==> src/rtl/bit_serializer_pkg.sv <==
// Shared types and helpers for the bit serializer.
package bit_serializer_pkg;

  // Serializer FSM states; StParity is only reachable when SERIALIZER_PARITY_EN is defined.
  typedef enum logic [1:0] {
    StIdle   = 2'd0,
    StShift  = 2'd1,
    StParity = 2'd2
  } state_e;

  // Width of a counter that can hold the values 0..data_w.
  function automatic int unsigned bit_cnt_w(input int unsigned data_w);
    return $clog2(data_w + 1);
  endfunction

endpackage

==> src/rtl/ser_shift_reg.sv <==
// Parallel-load shift register for the serializer. It holds the word in flight and exposes
// the bit that follows the one currently driven on the serial output.
module ser_shift_reg #(
  parameter int unsigned DATA_W    = 8,
  parameter bit          MSB_FIRST = 1'b1
) (
  input  logic              clk,
  input  logic              rst,
  input  logic              load,
  input  logic              shift,
  input  logic [DATA_W-1:0] load_data,
  output logic              next_bit
);

  logic [DATA_W-1:0] sr_q, sr_d;

  // Load has priority over shift. The register rotates rather than shifts in zeros, so
  // every bit stays observable.
  always_comb begin
    sr_d = sr_q;
    if (load) begin
      sr_d = load_data;
    end else if (shift) begin
      sr_d = MSB_FIRST ? {sr_q[DATA_W-2:0], sr_q[DATA_W-1]} : {sr_q[0], sr_q[DATA_W-1:1]};
    end
  end

  // The head bit is already registered in the top, so look one position past it.
  assign next_bit = MSB_FIRST ? sr_q[DATA_W-2] : sr_q[1];

  // State register for the held word.
  always_ff @(posedge clk or posedge rst) begin
    if (rst) begin
      sr_q <= '0;
    end else begin
      sr_q <= sr_d;
    end
  end

endmodule

==> src/rtl/bit_serializer.sv <==
// Parallel-to-serial converter with valid/ready input handshake and registered serial outputs.
// Optional feature: define SERIALIZER_PARITY_EN to append one even-parity bit to each word.
module bit_serializer
  import bit_serializer_pkg::*;
#(
  parameter int unsigned DATA_W    = 8,
  parameter bit          MSB_FIRST = 1'b1,
  parameter bit          IDLE_BIT  = 1'b0
) (
  input  logic              clk,
  input  logic              rst,
  input  logic [DATA_W-1:0] in_data,
  input  logic              in_valid,
  output logic              in_ready,
  output logic              ser_out,
  output logic              ser_valid,
  output logic              word_done
);

  localparam int unsigned      CntW      = bit_cnt_w(DATA_W);
  localparam logic [CntW-1:0]  LastIdx   = CntW'(DATA_W - 1);
`ifndef SERIALIZER_PARITY_EN
  localparam logic [CntW-1:0]  PenultIdx = CntW'(DATA_W - 2);
`endif

  state_e          state_q, state_d;
  logic [CntW-1:0] cnt_q, cnt_d;
  logic            ser_out_q, ser_out_d;
  logic            ser_valid_q, ser_valid_d;
  logic            word_done_q, word_done_d;
`ifdef SERIALIZER_PARITY_EN
  logic            par_q, par_d;
`endif

  logic accept;
  logic last_data;
  logic first_bit;
  logic sr_load;
  logic sr_shift;
  logic sr_next_bit;

  // cnt_q is the index of the data bit currently on ser_out.
  assign last_data = (state_q == StShift) && (cnt_q == LastIdx);
`ifdef SERIALIZER_PARITY_EN
  assign in_ready  = (state_q == StIdle) || (state_q == StParity);
`else
  assign in_ready  = (state_q == StIdle) || last_data;
`endif
  assign accept    = in_valid && in_ready;
  assign first_bit = MSB_FIRST ? in_data[DATA_W-1] : in_data[0];

  ser_shift_reg #(
    .DATA_W    (DATA_W),
    .MSB_FIRST (MSB_FIRST)
  ) u_shift_reg (
    .clk       (clk),
    .rst       (rst),
    .load      (sr_load),
    .shift     (sr_shift),
    .load_data (in_data),
    .next_bit  (sr_next_bit)
  );

  // Next-state logic: advance through the data bits, then optionally parity; an accept in
  // the final cycle of a word starts the next word with no idle gap.
  always_comb begin
    state_d     = state_q;
    cnt_d       = cnt_q;
    ser_out_d   = IDLE_BIT;
    ser_valid_d = 1'b0;
    word_done_d = 1'b0;
    sr_load     = 1'b0;
    sr_shift    = 1'b0;
`ifdef SERIALIZER_PARITY_EN
    par_d       = par_q;
`endif

    case (state_q)
      StIdle: begin
        cnt_d = '0;
      end
      StShift: begin
        if (!last_data) begin
          sr_shift    = 1'b1;
          cnt_d       = cnt_q + CntW'(1);
          ser_out_d   = sr_next_bit;
          ser_valid_d = 1'b1;
`ifndef SERIALIZER_PARITY_EN
          word_done_d = (cnt_q == PenultIdx);
`endif
        end else begin
          cnt_d = '0;
`ifdef SERIALIZER_PARITY_EN
          state_d     = StParity;
          ser_out_d   = par_q;
          ser_valid_d = 1'b1;
          word_done_d = 1'b1;
`else
          state_d     = StIdle;
`endif
        end
      end
`ifdef SERIALIZER_PARITY_EN
      StParity: begin
        cnt_d   = '0;
        state_d = StIdle;
      end
`endif
      default: begin
        state_d = StIdle;
        cnt_d   = '0;
      end
    endcase

    // accept is only possible in the cycles handled above as word-final or idle.
    if (accept) begin
      state_d     = StShift;
      cnt_d       = '0;
      ser_out_d   = first_bit;
      ser_valid_d = 1'b1;
      word_done_d = 1'b0;
      sr_load     = 1'b1;
`ifdef SERIALIZER_PARITY_EN
      par_d       = ^in_data;
`endif
    end
  end

  // State and output registers; reset discards any word in flight.
  always_ff @(posedge clk or posedge rst) begin
    if (rst) begin
      state_q     <= StIdle;
      cnt_q       <= '0;
      ser_out_q   <= IDLE_BIT;
      ser_valid_q <= 1'b0;
      word_done_q <= 1'b0;
`ifdef SERIALIZER_PARITY_EN
      par_q       <= 1'b0;
`endif
    end else begin
      state_q     <= state_d;
      cnt_q       <= cnt_d;
      ser_out_q   <= ser_out_d;
      ser_valid_q <= ser_valid_d;
      word_done_q <= word_done_d;
`ifdef SERIALIZER_PARITY_EN
      par_q       <= par_d;
`endif
    end
  end

  assign ser_out   = ser_out_q;
  assign ser_valid = ser_valid_q;
  assign word_done = word_done_q;

endmodule

==> config.mk <==
export PLATFORM = asap7
export DESIGN_NAME = bit_serializer
export DESIGN_NICKNAME = d
export VERILOG_FILES = /design/src/rtl/bit_serializer_pkg.sv /design/src/rtl/ser_shift_reg.sv /design/src/rtl/bit_serializer.sv
export SDC_FILE = /design/constraint.sdc
export NUM_CORES = 1
export LEC_CHECK = 0
export BUFFER_PORTS_ARGS = -buffer_cell BUFx2_ASAP7_75t_R
export CORE_MARGIN = 1
export CORE_UTILIZATION = 45
export CORNER = WC
export DETAILED_ROUTE_END_ITERATION = 6
export PLACE_DENSITY = 0.72
export RECOVER_POWER = 25
export SLEW_MARGIN = 20
export SYNTH_ARGS = -nofsm -noshare
export SYNTH_HDL_FRONTEND = slang
export SYNTH_SLANG_ARGS = --single-unit
==> constraint.sdc <==
# times in ps, capacitances in fF
create_clock -name clk -period 740 [get_ports clk]
set_input_delay 111 -clock clk [delete_from_list [all_inputs] [get_ports clk]]
set_output_delay 111 -clock clk [all_outputs]
set_load 1 [all_outputs]
==> asap7_excerpts/config.mk <==
# Some lines of asap7/config.mk
# The design's config.mk overrides what is set with ?=.
export DONT_USE_CELLS          = *x1p*_ASAP7* *xp*_ASAP7*
export DONT_USE_CELLS          += SDF* ICG*
export IO_PLACER_H             ?= M4
export IO_PLACER_V             ?= M5
export MIN_ROUTING_LAYER       ?= M2
export MIN_CLK_ROUTING_LAYER   ?= M4
export MAX_ROUTING_LAYER       ?= M7
==> asap7_excerpts/tech.lef <==
# Some lines of asap7/lef/asap7_tech_1x_201209.lef
LAYER M1
  TYPE ROUTING ;
  DIRECTION VERTICAL ;
  PITCH 0.036 ;
  WIDTH 0.018 ;
END M1
LAYER M2
  TYPE ROUTING ;
  DIRECTION HORIZONTAL ;
  WIDTH 0.018 ;
  PITCH 0.045 0.036 ;
END M2
LAYER M3
  TYPE ROUTING ;
  DIRECTION VERTICAL ;
  PITCH 0.036 ;
  WIDTH 0.018 ;
END M3
LAYER M4
  TYPE ROUTING ;
  DIRECTION HORIZONTAL ;
  PITCH 0.048 ;
  WIDTH 0.024 ;
END M4
LAYER M5
  TYPE ROUTING ;
  DIRECTION VERTICAL ;
  PITCH 0.048 ;
  WIDTH 0.024 ;
END M5
LAYER M6
  TYPE ROUTING ;
  DIRECTION HORIZONTAL ;
  PITCH 0.064 ;
  WIDTH 0.032 ;
END M6
LAYER M7
  TYPE ROUTING ;
  DIRECTION VERTICAL ;
  PITCH 0.064 ;
  WIDTH 0.032 ;
  TYPE ROUTING ;
  DIRECTION VERTICAL ;
END M7
# Some lines of asap7/lef/asap7sc7p5t_28_R_1x_220121a.lef
SITE asap7sc7p5t
  CLASS CORE ;
  SIZE 0.054 BY 0.270 ;
END asap7sc7p5t
==> asap7_excerpts/setRC.tcl <==
# Some lines of asap7/setRC.tcl
# kohm/um and fF/um, for estimates until the routed wires are extracted.
set_layer_rc -layer M2 -resistance 4.62311E-02 -capacitance 1.84542E-01
set_layer_rc -layer M3 -resistance 3.63251E-02 -capacitance 1.53955E-01
set_layer_rc -layer M4 -resistance 2.03083E-02 -capacitance 1.89434E-01
set_layer_rc -layer M5 -resistance 1.93005E-02 -capacitance 1.71593E-01
set_layer_rc -layer M6 -resistance 1.18619E-02 -capacitance 1.76146E-01
set_layer_rc -layer M7 -resistance 1.25311E-02 -capacitance 1.47030E-01
set_wire_rc -signal -resistance 3.23151E-02 -capacitance 1.73323E-01
set_wire_rc -clock -resistance 5.13971E-02 -capacitance 1.44549E-01
==> asap7_excerpts/cells.lib <==
/* Excerpt of the cell library that the flow read, with its values unchanged. It holds, for a
   selection of cell families, the type with the most instances after synthesis (run 1). Some cells
   of the worst setup path after synthesis (run 1) are included. Some of that path's arcs have their
   delay table, in full. The other tables are samples, cut to their first index points. All files
   have the units and conditions of the first. Other cells, attributes and tables are omitted. */
/* asap7/lib/NLDM/asap7sc7p5t_INVBUF_RVT_SS_nldm_220122.lib.gz */
library (asap7sc7p5t_INVBUF_RVT_SS_nldm_211120) {
  delay_model : table_lookup;
  capacitive_load_unit (1,ff);
  leakage_power_unit : "1pW";
  time_unit : "1ps";
  voltage_unit : "1V";
  input_threshold_pct_fall : 50;
  input_threshold_pct_rise : 50;
  nom_temperature : 100;
  nom_voltage : 0.63;
  output_threshold_pct_fall : 50;
  output_threshold_pct_rise : 50;
  slew_lower_threshold_pct_fall : 10;
  slew_lower_threshold_pct_rise : 10;
  slew_upper_threshold_pct_fall : 90;
  slew_upper_threshold_pct_rise : 90;
  operating_conditions (PVT_0P63V_100C) {
    process : 1;
    temperature : 100;
    voltage : 0.63;
  }
  lu_table_template (delay_template_7x7_x1) {
    variable_1 : input_net_transition;
    variable_2 : total_output_net_capacitance;
  }
  cell (INVx1_ASAP7_75t_R) {
    area : 0.04374;
    leakage_power () {
      value : 707.158;
    }
    pin (Y) {
      direction : output;
      function : "!A";
    }
    pin (A) {
      direction : input;
      capacitance : 0.578766;
    }
  }
  cell (INVx2_ASAP7_75t_R) {
    area : 0.05832;
    pin (Y) {
      direction : output;
      function : "!A";
      timing () {
        related_pin : "A";
        timing_sense : negative_unate;
        timing_type : combinational;
        cell_rise (delay_template_7x7_x1) {
          index_1 ("5, 10, 20, 40, 80, 160, 320");
          index_2 ("1.44, 2.88, 5.76, 11.52, 23.04, 46.08, 92.16");
          values ( \
            "9.24584, 13.9292, 23.2217, 41.7422, 78.5059, 152.194, 299.513", \
            "10.9434, 15.7006, 24.985, 43.476, 80.2601, 153.899, 301.223", \
            "14.43, 19.3887, 28.6687, 47.0249, 83.9176, 157.628, 304.745", \
            "19.1038, 26.0429, 36.1645, 54.5015, 91.3986, 164.954, 312.827", \
            "25.2373, 34.8508, 49.1032, 69.9361, 106.631, 179.957, 326.987", \
            "33.0349, 46.119, 65.9546, 95.3076, 137.415, 210.504, 357.275", \
            "42.7588, 60.8245, 88.3944, 128.872, 187.182, 271.311, 419" \
          );
        }
      }
    }
    pin (A) {
      direction : input;
      capacitance : 1.10936;
    }
  }
}
/* asap7/lib/NLDM/asap7sc7p5t_OA_RVT_SS_nldm_211120.lib.gz */
library (asap7sc7p5t_OA_RVT_SS_nldm_211120) {
  cell (OA21x2_ASAP7_75t_R) {
    area : 0.10206;
    leakage_power () {
      value : 2495.68;
    }
    pin (Y) {
      direction : output;
      function : "(A1 * B) + (A2 * B)";
    }
    pin (A1) {
      direction : input;
      capacitance : 0.513005;
    }
    pin (A2) {
      direction : input;
      capacitance : 0.542924;
    }
    pin (B) {
      direction : input;
      capacitance : 0.531608;
    }
  }
}
/* asap7/lib/NLDM/asap7sc7p5t_SEQ_RVT_SS_nldm_220123.lib */
library (asap7sc7p5t_SEQ_RVT_SS_nldm_220123) {
  lu_table_template (delay_template_7x7) {
    variable_1 : input_net_transition;
    variable_2 : total_output_net_capacitance;
  }
  power_lut_template (passive_power_template_7x1) {
    variable_1 : input_transition_time;
  }
  cell (DFFASRHQNx1_ASAP7_75t_R) {
    area : 0.37908;
    leakage_power () {
      value : 4004.39;
    }
    pin (QN) {
      direction : output;
      function : "IQN";
      timing () {
        related_pin : "CLK";
        timing_sense : non_unate;
        timing_type : rising_edge;
        cell_fall (delay_template_7x7) {
          index_1 ("5, 10, 20, 40, 80, 160, 320");
          index_2 ("0.72, 1.44, 2.88, 5.76, 11.52, 23.04, 46.08");
          values ( \
            "80.3453, 89.6984, 103.894, 124.444, 157.11, 215.258, 327.35", \
            "82.1774, 91.5516, 105.75, 126.286, 158.988, 217.08, 329.112", \
            "85.879, 95.2297, 109.433, 129.978, 162.66, 220.817, 332.963", \
            "92.7843, 102.134, 116.347, 136.878, 169.595, 227.733, 339.94", \
            "103.8, 113.186, 127.4, 147.952, 180.674, 238.76, 350.848", \
            "119.48, 128.851, 143.06, 163.615, 196.357, 254.443, 366.515", \
            "141.763, 151.05, 165.217, 185.76, 218.484, 276.574, 388.898" \
          );
        }
      }
    }
    pin (CLK) {
      direction : input;
      capacitance : 0.433982;
      internal_power () {
        when : "(!D * !RESETN * !SETN * !QN)";
        rise_power (passive_power_template_7x1) {
          index_1 ("5, 10");
          values ( \
            "0.212268, 0.210696" \
          );
        }
      }
    }
    pin (D) {
      direction : input;
      capacitance : 0.527811;
    }
    pin (RESETN) {
      direction : input;
      capacitance : 0.704025;
    }
    pin (SETN) {
      direction : input;
      capacitance : 1.02641;
    }
    ff (IQN,IQNN) {
      clear : "!SETN";
      clocked_on : "CLK";
      next_state : "!D";
      preset : "!RESETN";
    }
  }
}
/* asap7/lib/NLDM/asap7sc7p5t_SIMPLE_RVT_SS_nldm_211120.lib.gz */
library (asap7sc7p5t_SIMPLE_RVT_SS_nldm_211120) {
  cell (NAND2x1_ASAP7_75t_R) {
    area : 0.08748;
    leakage_power () {
      value : 1019.9;
    }
    pin (Y) {
      direction : output;
      function : "(!A) + (!B)";
    }
    pin (A) {
      direction : input;
      capacitance : 0.924899;
    }
    pin (B) {
      direction : input;
      capacitance : 0.924444;
    }
  }
  cell (NOR2x1_ASAP7_75t_R) {
    area : 0.08748;
    leakage_power () {
      value : 1352.53;
    }
    pin (Y) {
      direction : output;
      function : "(!A * !B)";
    }
    pin (A) {
      direction : input;
      capacitance : 0.940205;
    }
    pin (B) {
      direction : input;
      capacitance : 0.955654;
    }
  }
}
The excerpt's cells in the synthesized netlist (run 1).
Instances and area: DFFASRHQNx1 (count 16, area of all instances 6.065 um^2); OA21x2 (count 9, area of all instances 0.919 um^2); NAND2x1 (count 9, area of all instances 0.787 um^2); NOR2x1 (count 8, area of all instances 0.700 um^2); INVx1 (count 8, area of all instances 0.350 um^2); INVx2 (count 1, area of all instances 0.058 um^2); other types (13) (count 27, area of all instances 2.639 um^2); all cells (count 78, area of all instances 11.518 um^2).

Worst setup path after synthesis (run 1), arc by arc. No wires, ideal clock.

Path kind: register to output. Launch clock arrival: 0.0 ps.

Arc by arc: DFFASRHQNx1 (timing arc CLK->QN, edges rise->fall, input slew 0.0 ps, fanout 4, load capacitance 3.28 fF, cell delay 104.9 ps); OR2x2 (timing arc A->Y, edges fall->fall, input slew 63.8 ps, fanout 3, load capacitance 1.96 fF, cell delay 50.9 ps); OA31x2 (timing arc A3->Y, edges fall->fall, input slew 21.4 ps, fanout 2, load capacitance 1.62 fF, cell delay 41.1 ps); BUFx6f (timing arc A->Y, edges fall->fall, input slew 21.5 ps, fanout 10, load capacitance 9.01 fF, cell delay 35.9 ps); INVx2 (timing arc A->Y, edges fall->rise, input slew 22.4 ps, fanout 2, load capacitance 1.87 fF, cell delay 16.6 ps).

Arrival: 249.4 ps. Data required time: 629.0 ps. Path slack: 379.6 ps.

==> impl_results.md, run 1 <==
* Run status: finished, final reports clean
* Vias in the first global route at 724
* WP data arrival at 388 ps
* Initial DRC count at 13
* Worst Hold End: ser_out$_DFF_PP0_
* Filler cells at 130
* Area delta synth->final at 22.5%
* Worst-Skew Late Latency at 64 ps
* VDD IR max at 2.74 mV
* CTS Sinks at 16
* Core Region at 24.4 µm²
* Reg2Reg Depth at 4
* Total gr overflow at 0
* Register-to-register setup slack at 377 ps
* Max Clk Rate at between 2000 and 2500 MHz
* Max-cap viol count at 0
* Sequential cell area at 6.07 µm²
* Final Cell Area at 14.1 µm²
* Top_reg_cell synth: DFFASRHQNx1
* Clk root buf: BUFx2
* RSZ-0062 raised after global routing: false
* M3 WL at 74 µm
* Via density at 5.06
* Post-synthesis register bit count at 16
* Final Max Tran Viols at 0
* Total power draw at about 0.094 mW
* Post-synthesis sequential area ratio at 52.7%
* Post-CTS setup buffer count at 0
* IO Pins at 15
* FF-to-FF End: ser_out$_DFF_PP0_
* Final net count at 117
* DRT antenna net count at 0
* Hpwl dp at 118 µm
* WL/cell at 1.13 µm
* Row count at 18
* Share of layout cells above drive strength 1 at 35.2%
* Total wire length at 160 µm
* Die Y at 7.06 µm
* M2 WL at 62 µm
* Final Hold Vio Count at 0
* Hold Path Class: input pin to flip-flop
* Max transition margin at a little over a third
* Clk buf depth at 2
* Synth area leader: DFFASRHQNx1
* Final Skew at 5.84 ps
* Mapped Area at roughly 12 µm²
* Setup crit end kind: primary output
* Final Critical Period at approximately 500 ps
* Placed cells at 137
* Area of the multi-input gates at 4.48 µm²
* Count of final setup violators at 0
* Final worst path period share at 67.5%
* Top-count cell post-synth: DFFASRHQNx1
* Htree depth at 1
* P_leak at 115 nW
* Leading cell types by count after synthesis: DFFASRHQNx1 (16), NAND2x1 (9), OA21x2 (9)
* Full die area at 49.8 µm²
* PwrDens at 6670 mW/mm²
* M4 wire length at around 13 µm
* WS Path Type: flip-flop to primary output
* Routability cong. at 0.473
* Largest net degree at the start of global routing at 21
* Average size of a mapped cell at around 0.15 µm²
* Most area-consuming cells after synthesis: DFFASRHQNx1 (53%), OA21x2 (8.0%), NAND2x1 (6.8%)
* CTS tree: done
* Required time worst endpoint at 629 ps
* Cell Area, Placed at ~14 µm²
* Top cell type's share of synthesized area at between 50% and 60%
* Pre-CTS WS at 318 ps
* Die width at 7.06 µm
* Initial core utilization at 47.2%
* Non-filler instance count after layout at 141
* Hold Buf Count CTS at 0
* First-pass GRT wire length at 285 µm
* Worst-Margin Slew at 206 ps
* PortBufs at 14
* Final critical-path setup slack at 241 ps
* Util after Layout at between 50% and 60%
* Worst r2r src: cnt_q[1]$_DFF_PP0_
* FFs w/ async S/R, synth at between 90% and 100%
* Clk pin slew, worst setup/hold paths at 44 ps
* Global Route Usage Sum at between 4 and 5%
* Diode count at 0
* Crit start category: flip-flop
* Setup_tns at 0 ps
* Via Count at 714
* Worst hold slack at 85.9 ps
* Synth warn at 1
* Cells after Synth at 78
* Total CTS buffers at 3
* Cell variety after synth at 19
* PostCTS Resize Cnt at 0
* Hold Path Stages at 4
* CP max FO at 20
* DRC at 0
* Drt pass-1 iters at 2
* Hold path startpoint: in_data[7]
==> worst max-delay path: stages (launching register included) <==
cell	delay [ps]
DFFASRHQNx1	115
OR2x2	51
OA31x2	92
INVx2	28
BUFx2	36
==> logic make-up after synthesis <==
| group | after synthesis | share of synthesized area (%) |
|---|---|---|
| and+or+nand+nor | 24 | 18.2 |
| AOI/OAI and AO/OA | 21 | 19.2 |
| DFF | 16 | 52.7 |
| buffers and inverters | 15 | 8.10 |
| xor gates and xnor gates | 1 | 1.39 |
| other | 1 | 0.380 |
==> sequential cells by signal, summed over array words and instances (netlist names) <==
signal and count:
u_shift_reg.sr_q 8, ser_out 1, cnt_q 4, word_done 1
state_q 1, ser_valid 1
==> how the worst max path moves through the flow <==
stage                     endpoint  depth (start not counted)          startpoint
after detailed placement  in_ready                          4  cnt_q[1]$_DFF_PP0_
after global placement    in_ready                          4  cnt_q[1]$_DFF_PP0_
after floorplan           in_ready                          4  cnt_q[1]$_DFF_PP0_
after CTS                 in_ready                          4  cnt_q[1]$_DFF_PP0_
final                     in_ready                          4  cnt_q[1]$_DFF_PP0_
after global routing      in_ready                          4  cnt_q[1]$_DFF_PP0_
==> per-layer routing <==
layer	up-vias	share of wire, %	GRT usage [%]
M3	36	46	8.67
M7	-	0	0
M6	0	0	0
M5	0	5.6	2.65
M1	281	-	-
M4	11	8.1	2.09
M2	386	39	8.85
==> cell type report <==
type	count	area share [%]
flip-flops and latches	16	43.0
multi-input cells	46	31.7
well taps	36	7.44
repair buffers	14	7.23
tie cells	16	4.96
inverters	9	2.89
clock buffers	4	2.79
==> layout by cell type (no fill, tap or decap) <==
cell type / count
OR2x2: 3
AO21x1: 7
BUFx8: 1
OR3x1: 1
NAND2x1: 9
OA31x2: 1
OAI21x1: 2
NOR2x1: 8
TIEHIx1: 16
OA211x2: 2
DFFASRHQNx1: 16
AND3x1: 1
BUFx2: 17
AND2x2: 2
INVx2: 1
XOR2x2: 1
OA21x2: 9
INVx1: 8
==> power breakdown <==
group | internal, mW | switching [mW]
sequential | 0.0336 | 0.00770
clock | 0.00680 | 0.00618
combinational | 0.0230 | 0.0168
total | 0.0634 | 0.0306
(Power assumes the default switching activity.)
==> run 2: changes to the inputs <==
ABC_AREA = 1   (was unset)
PLACE_DENSITY = 0.75   (was 0.72)
clock period = 420 ps   (was 740 ps; I/O delays follow)
==> impl_results.md, run 2 <==
* CTS tree: done
* Vias in the first global route at 770 (+6.4%)
* RSZ-0062 raised after global routing: false
* FFs w/ async S/R, synth at 100% (unchanged)
* Register-to-register setup slack at 69 ps (-309 ps)
* Via Count at 770 (+7.8%)
* Max transition margin at 36.7% (+1.2 points)
* Via density at 5.00 (-1.3%)
* Die width at 7.18 µm (+1.7%)
* Run status: finished, final reports clean
* Count of final setup violators at 0 (unchanged)
* Final critical-path setup slack at 18.6 ps (-222 ps)
* Top-count cell post-synth: INVx1
* Max-cap viol count at 0 (unchanged)
* Diode count at 0 (unchanged)
* Util after Layout at 61.2% (+3.3 points)
* Setup crit end kind: primary output
* M2 WL at 69 µm (+11%)
* Clk root buf: BUFx2
* Hpwl dp at 148 µm (+25%)
* Hold path startpoint: in_data[0]
* Area delta synth->final at 26.5%
* Worst-Margin Slew at 202 ps (-3.99 ps)
* Max Clk Rate at 2490 MHz
* Hold Buf Count CTS at 0 (unchanged)
* WS Path Type: flip-flop to primary output
* Final Critical Period at 401 ps
* Worst r2r src: state_q[0]$_DFFE_PP0P_
* Final Hold Vio Count at 0 (unchanged)
* Post-CTS setup buffer count at 0 (unchanged)
* Top Registers: u_shift_reg.sr_q x8, cnt_q x4
* Clk pin slew, worst setup/hold paths at 42 ps (-2 ps)
* Top reg by flops: u_shift_reg.sr_q
* DRC at 0 (unchanged)
* Final Max Tran Viols at 0 (unchanged)
* Worst-Skew Late Latency at 63 ps (about the same)
* CP max FO at 4 (-80%)
* Cells after Synth at 84 (+7.7%)
* Top cell type's share of synthesized area at 50.3% (-2.4 points)
* WL/cell at 1.19 µm (+4.7%)
* VDD IR max at 5.72 mV (+110%)
* Total CTS buffers at 3 (unchanged)
* Clk buf depth at 2 (unchanged)
* Mapped Area at 12.1 µm² (+4.7%)
* Most common cell after layout, fill and taps aside: INVx1
* Core Region at 24.9 µm² (+2.2%)
* First-pass GRT wire length at 326 µm (+14%)
* Crit. Startpoint: cnt_q[1]$_DFF_PP0_
* Row count at 18 (unchanged)
* IO Pins at 15 (unchanged)
* Most area-consuming cells after synthesis: DFFASRHQNx1 (50%), AOI21x1 (17%), NAND2x1 (12%)
* Initial DRC count at 6 (-7)
* Hold Path Class: input pin to flip-flop
* Final net count at 130 (+11%)
* Crit start category: flip-flop
* Post-synthesis register bit count at 16 (unchanged)
* Initial core utilization at 48.4% (+1.2 points)
* Drt pass-1 iters at 2 (unchanged)
* Htree depth at 1 (unchanged)
* PortBufs at 14 (unchanged)
* Required time worst endpoint at 357 ps (-272 ps)
* Most frequent cells in the layout: INVx1 (19), AOI21x1 (18), BUFx2 (18)
* Top sig layer: M5
* DRT antenna net count at 0 (unchanged)
* Cell variety after synth at 15 (-4)
* Pre-CTS WS at 67.8 ps (-250 ps)
* CTS Sinks at 16 (unchanged)
* Routability cong. at 0.478 (+1.2%)
* Die Y at 7.18 µm (+1.7%)
* Full die area at 51.5 µm² (+3.3%)
* Final worst path period share at 95.6%
* P_leak at 118 nW (+2.9%)
* Largest net degree at the start of global routing at 17 (-19%)
* Global Route Usage Sum at 5.04% (+0.55 points)
* M4 wire length at 13 µm (unchanged)
* Post-synthesis sequential area ratio at 50.3% (-2.4 points)
* WP data arrival at 338 ps (-50 ps)
* Synth area leader: DFFASRHQNx1
* Final Skew at 4.81 ps (-1.03 ps)
* PostCTS Resize Cnt at 0 (unchanged)
* Leading cell types by count after synthesis: INVx1 (19), AOI21x1 (18), DFFASRHQNx1 (16), NAND2x1 (16)
* Setup_tns at 0 ps (unchanged)
* Total wire length at 183 µm (+14%)
* M3 WL at 92 µm (+24%)
* Max reg flops at 8 (unchanged)
* PwrDens at 11300 mW/mm² (+69%)
* Synth warn at 1 (unchanged)
* Top_reg_cell synth: DFFASRHQNx1
* Average size of a mapped cell at 0.144 µm² (-2.8%)
* Share of layout cells above drive strength 1 at 21.2% (-14 points)
* Total gr overflow at 0 (unchanged)
[run 2: changes by cell type after synthesis, moves of 2 or more]
cell     delta
AOI21x1    +18
NOR3x2      +2
OR2x2       -3
OA211x2     -2
AND2x2      -2
OA21x2      -8
AO21x1      -6
BUFx2       -4
INVx1      +11
NOR2x1      -6
NAND2x1     +7
[run 2: power by group]
| group | leakage, nW | switching [mW] | internal [mW] |
|---|---|---|---|
| Clock | 6.13 | 0.0106 | 0.0120 |
| Combinational | 74.9 | 0.0541 | 0.0293 |
| Sequential | 37.2 | 0.0112 | 0.0544 |
| Total | 118 | 0.0758 | 0.0957 |
[run 2: worst max-delay path: stages (launching register included)]
cell and delay [ps]:
DFFASRHQNx1 105, INVx1 36, AOI21x1 64, NOR2x1 33, BUFx2 36
[run 2: kinds of logic after synthesis]
| family | after synthesis | share of synthesized area, % |
|---|---|---|
| AOI/OAI and AO/OA | 21 | 20.0 |
| buffers and inverters | 22 | 8.46 |
| DFF | 16 | 50.3 |
| other | 1 | 0.363 |
| and+or+nand+nor | 24 | 20.9 |
[run 2: final timing paths]
path | to | depth (start not counted)
max reg2reg | u_shift_reg.sr_q[7]$_DFFE_PP0P_ | 6
min | u_shift_reg.sr_q[0]$_DFFE_PP0P_ | 3
min in group asynchronous | u_shift_reg.sr_q[6]$_DFFE_PP0P_ | 2
max | in_ready | 4
max in group asynchronous | cnt_q[1]$_DFF_PP0_ | 2
min reg2reg | u_shift_reg.sr_q[4]$_DFFE_PP0P_ | 3
[run 2: through the flow]
step | cell area (µm²) | hold WS, ps | cells | total power, mW
after global routing | 15.3 | 16.6 | 154 | 0.179
after global placement | 14.8 | 96.8 | 149 | 0.147
after detailed placement | 14.8 | 97.7 | 149 | 0.149
after floorplan | 12.7 | 69.3 | 99 | 0.136
after CTS | 15.2 | 20.5 | 153 | 0.171
final | 15.3 | 20.4 | 154 | 0.172
[run 2: metal layers]
layer / up-vias / track usage (%)
M7: - / 0
M4: 10 / 1.64
M3: 29 / 10.1
M2: 425 / 10.5
M6: 0 / 0
M5: 0 / 2.51
M1: 306 / -
[run 2: area by class of cell]
type / instances / area (µm²)
tap: 36 / 1.05
clock buffer: 4 / 0.394
timing repair buffer: 15 / 1.09
inverter: 22 / 1.02
tie: 16 / 0.700
fill: 144 / 9.68
sequential: 16 / 6.07
multi-input combinational: 45 / 4.93
==> run 3: changes to the inputs <==
PLACE_DENSITY = 0.74   (was 0.75)
SYNTH_HIERARCHICAL = 1   (was unset)
SYNTH_MINIMUM_KEEP_SIZE = 0   (was unset)
==> impl_results.md, run 3 <==
* Mapped Area at 13.1 µm² (+8.6%)
* DRC at 0 (unchanged)
* Worst-Skew Late Latency at 65 ps (+2 ps)
* Top Registers: u_shift_reg/sr_q x8, cnt_q x4
* Via density at 4.99 (-0.24%)
* VDD IR max at 5.11 mV (-11%)
* Top_reg_cell synth: DFFASRHQNx1
* FFs w/ async S/R, synth at 100% (unchanged)
* Leading cell types by count after synthesis: INVx1 (21), DFFASRHQNx1 (16), OAI21x1 (12)
* Placed cells at 165 (+11%)
* Cells after Synth at 96 (+14%)
* M4 wire length at 18 µm (+38%)
* Total wire length at 195 µm (+6.6%)
* Max reg flops at 8 (unchanged)
* Total gr overflow at 0 (unchanged)
* Cell Chain, Critical Path: INVx4 > OAI21x1 > INVx4 > NOR2x2 > BUFx2
* Die width at 7.39 µm (+3.0%)
* PostCTS Resize Cnt at 0 (unchanged)
* Top cell type's share of synthesized area at 46.3% (-4.0 points)
* Diode count at 0 (unchanged)
* PortBufs at 14 (unchanged)
* Die Y at 7.39 µm (+3.0%)
* Core Region at 27.4 µm² (+10%)
* Final Critical Period at 402 ps (+0.197 ps)
* RSZ-0062 raised after global routing: false
* Global Route Usage Sum at 5.16% (+0.11 points)
* M3 WL at 93 µm (+1.1%)
* Worst-Margin Slew at 109 ps (-93.2 ps)
* Synth area leader: DFFASRHQNx1
* Total CTS buffers at 3 (unchanged)
* Cell variety after synth at 19 (+4)
* Most common cell after layout, fill and taps aside: BUFx2
* CP max FO at 4 (unchanged)
* WP data arrival at 339 ps (about the same)
* Max-cap viol count at 0 (unchanged)
* Htree depth at 1 (unchanged)
* Drt pass-1 iters at 2 (unchanged)
* Synth warn at 33 (+32)
* Largest net degree at the start of global routing at 10 (-7)
* Row count at 19 (+1)
* Share of layout cells above drive strength 1 at 27.5% (+6.3 points)
* Final worst path period share at 95.6% (about the same)
* Initial DRC count at 9 (+3)
* Max incr delay on CP at 128 ps (+23 ps)
* Final Hold Vio Count at 0 (unchanged)
* Average size of a mapped cell at 0.136 µm² (-5.0%)
* DRT antenna net count at 0 (unchanged)
* Via Count at 843 (+9.5%)
* M2 WL at 73 µm (+5.8%)
* Clk pin slew, worst setup/hold paths at 42 ps (about the same)
* Final Cell Area at 16.3 µm² (+7.1%)
* Setup crit end kind: primary output
* Final net count at 143 (+10%)
* Most frequent cells in the layout: BUFx2 (22), INVx1 (19), DFFASRHQNx1 (16), TIEHIx1 (16), OAI21x1 (12)
* Hpwl dp at 162 µm (+9.7%)
* Cell Area, Placed at 15.9 µm² (+7.6%)
* WL/cell at 1.15 µm (-2.9%)
* Crit start category: flip-flop
* Routability cong. at 0.459 (-4.1%)
* First-pass GRT wire length at 339 µm (+4.0%)
* Count of final setup violators at 0 (unchanged)
* Max transition margin at 65.9% (+29 points)
* Util after Layout at 59.5% (-1.6 points)
* P_leak at 141 nW (+20%)
* Initial core utilization at 47.7% (-0.62 points)
* Final Skew at 5.77 ps (+0.959 ps)
* Full die area at 54.7 µm² (+6.1%)
* Hold Buf Count CTS at 0 (unchanged)
* Max Clk Rate at 2490 MHz (about the same)
* Post-synthesis register bit count at 16 (unchanged)
* CTS tree: done
* Final Max Tran Viols at 0 (unchanged)
* Non-filler instance count after layout at 169 (+9.7%)
* Vias in the first global route at 829 (+7.7%)
* Critical path's slowest cell: DFFASRHQNx1
* Most area-consuming cells after synthesis: DFFASRHQNx1 (46%), OAI21x1 (11%), INVx1 (7.0%)
* WS Path Type: flip-flop to primary output
* Top reg by flops: u_shift_reg/sr_q
* Hold Path Class: input pin to asynchronous set/reset pin
* Required time worst endpoint at 357 ps (about the same)
* Top-count cell post-synth: INVx1
* Clk buf depth at 2 (unchanged)
* Post-CTS setup buffer count at 0 (unchanged)
* PwrDens at 11800 mW/mm² (+4.5%)
* Run status: finished, final reports clean
* IO Pins at 15 (unchanged)
* Post-synthesis sequential area ratio at 46.3% (-4.0 points)
* Setup_tns at 0 ps (unchanged)
* CTS Sinks at 16 (unchanged)
* Most used cell, CP: INVx4
* Area delta synth->final at 24.7%
* Clk root buf: BUFx2
==> run 3: cell count changes in the layout (fill, tap and decap cells not counted), moves of 3 or more <==
cell | previous run | this run
AOI21x1 | 18 | 7
OAI21x1 | 1 | 12
NOR2x1 | 2 | 9
NAND2x1 | 16 | 10
BUFx2 | 18 | 22
NAND2x2 | 0 | 3
==> run 3: cells by family after synthesis <==
group	Yosys count	synth area share, %
AOI/OAI and AO/OA	21	18.4
other	2	0.668
and+or+nand+nor	31	23.6
DFF	16	46.3
buffers and inverters	26	11.0
==> run 3: path summary, 6_finish.rpt <==
check / startpoint / end / slack, ps / depth (start not counted)
setup / recovery: state_q[0]$_DFFE_PP0P_ / in_ready / 18 / 5
hold / removal: rst / ser_out$_DFF_PP0_ / 15 / 2
setup reg to reg: state_q[0]$_DFFE_PP0P_ / u_shift_reg/sr_q[6]$_DFFE_PP0P_ / 26 / 8
hold reg to reg: u_shift_reg/sr_q[7]$_DFFE_PP0P_ / u_shift_reg/sr_q[0]$_DFFE_PP0P_ / 103 / 3
max in group asynchronous: rst / u_shift_reg/sr_q[7]$_DFFE_PP0P_ / 371 / 2
min in group clk: in_data[5] / u_shift_reg/sr_q[5]$_DFFE_PP0P_ / 23 / 3
==> run 3: per-layer routing <==
| layer | up-vias | share of wire [%] | GRT usage [%] |
|---|---|---|---|
| M1 | 340 | - | - |
| M3 | 40 | 48 | 9.79 |
| M7 | - | 0 | 0 |
| M2 | 450 | 37 | 10.8 |
| M6 | 0 | 0 | 0 |
| M4 | 13 | 9.2 | 2.15 |
| M5 | 0 | 4.6 | 2.77 |
==> run 3: layout make-up <==
| cell class | instances | area, µm² |
|---|---|---|
| clock buffers | 4 | 0.394 |
| fillers | 160 | 11.1 |
| inverters | 24 | 1.18 |
| multi-input cells | 52 | 5.50 |
| flip-flops and latches | 16 | 6.07 |
| well taps | 38 | 1.11 |
| tie cells | 16 | 0.700 |
| repair buffers | 19 | 1.39 |
==> run 3: worst max-delay path: cells and delay by family, from the launching register on <==
kind            cells  cell delay [ps]
buf+inv             3               88
compound gates      1               34
flops               1              128
simple gates        1               24
==> run 3: where the power goes <==
part           leakage (nW)  switching, mW  internal [mW]
clock                  6.13         0.0110         0.0120
sequential             38.2        0.00879         0.0583
combinational          96.8         0.0623         0.0396
==> run 3: per-stage QoR <==
stage,power [mW],worst slack (ps),hold WS (ps)
after floorplan,0.157,17.0,61.0
after global placement,0.168,22.8,95.3
after detailed placement,0.170,16.4,95.6
after CTS,0.192,12.3,14.4
after global routing,0.200,6.79,14.2
final,0.192,18.4,14.7
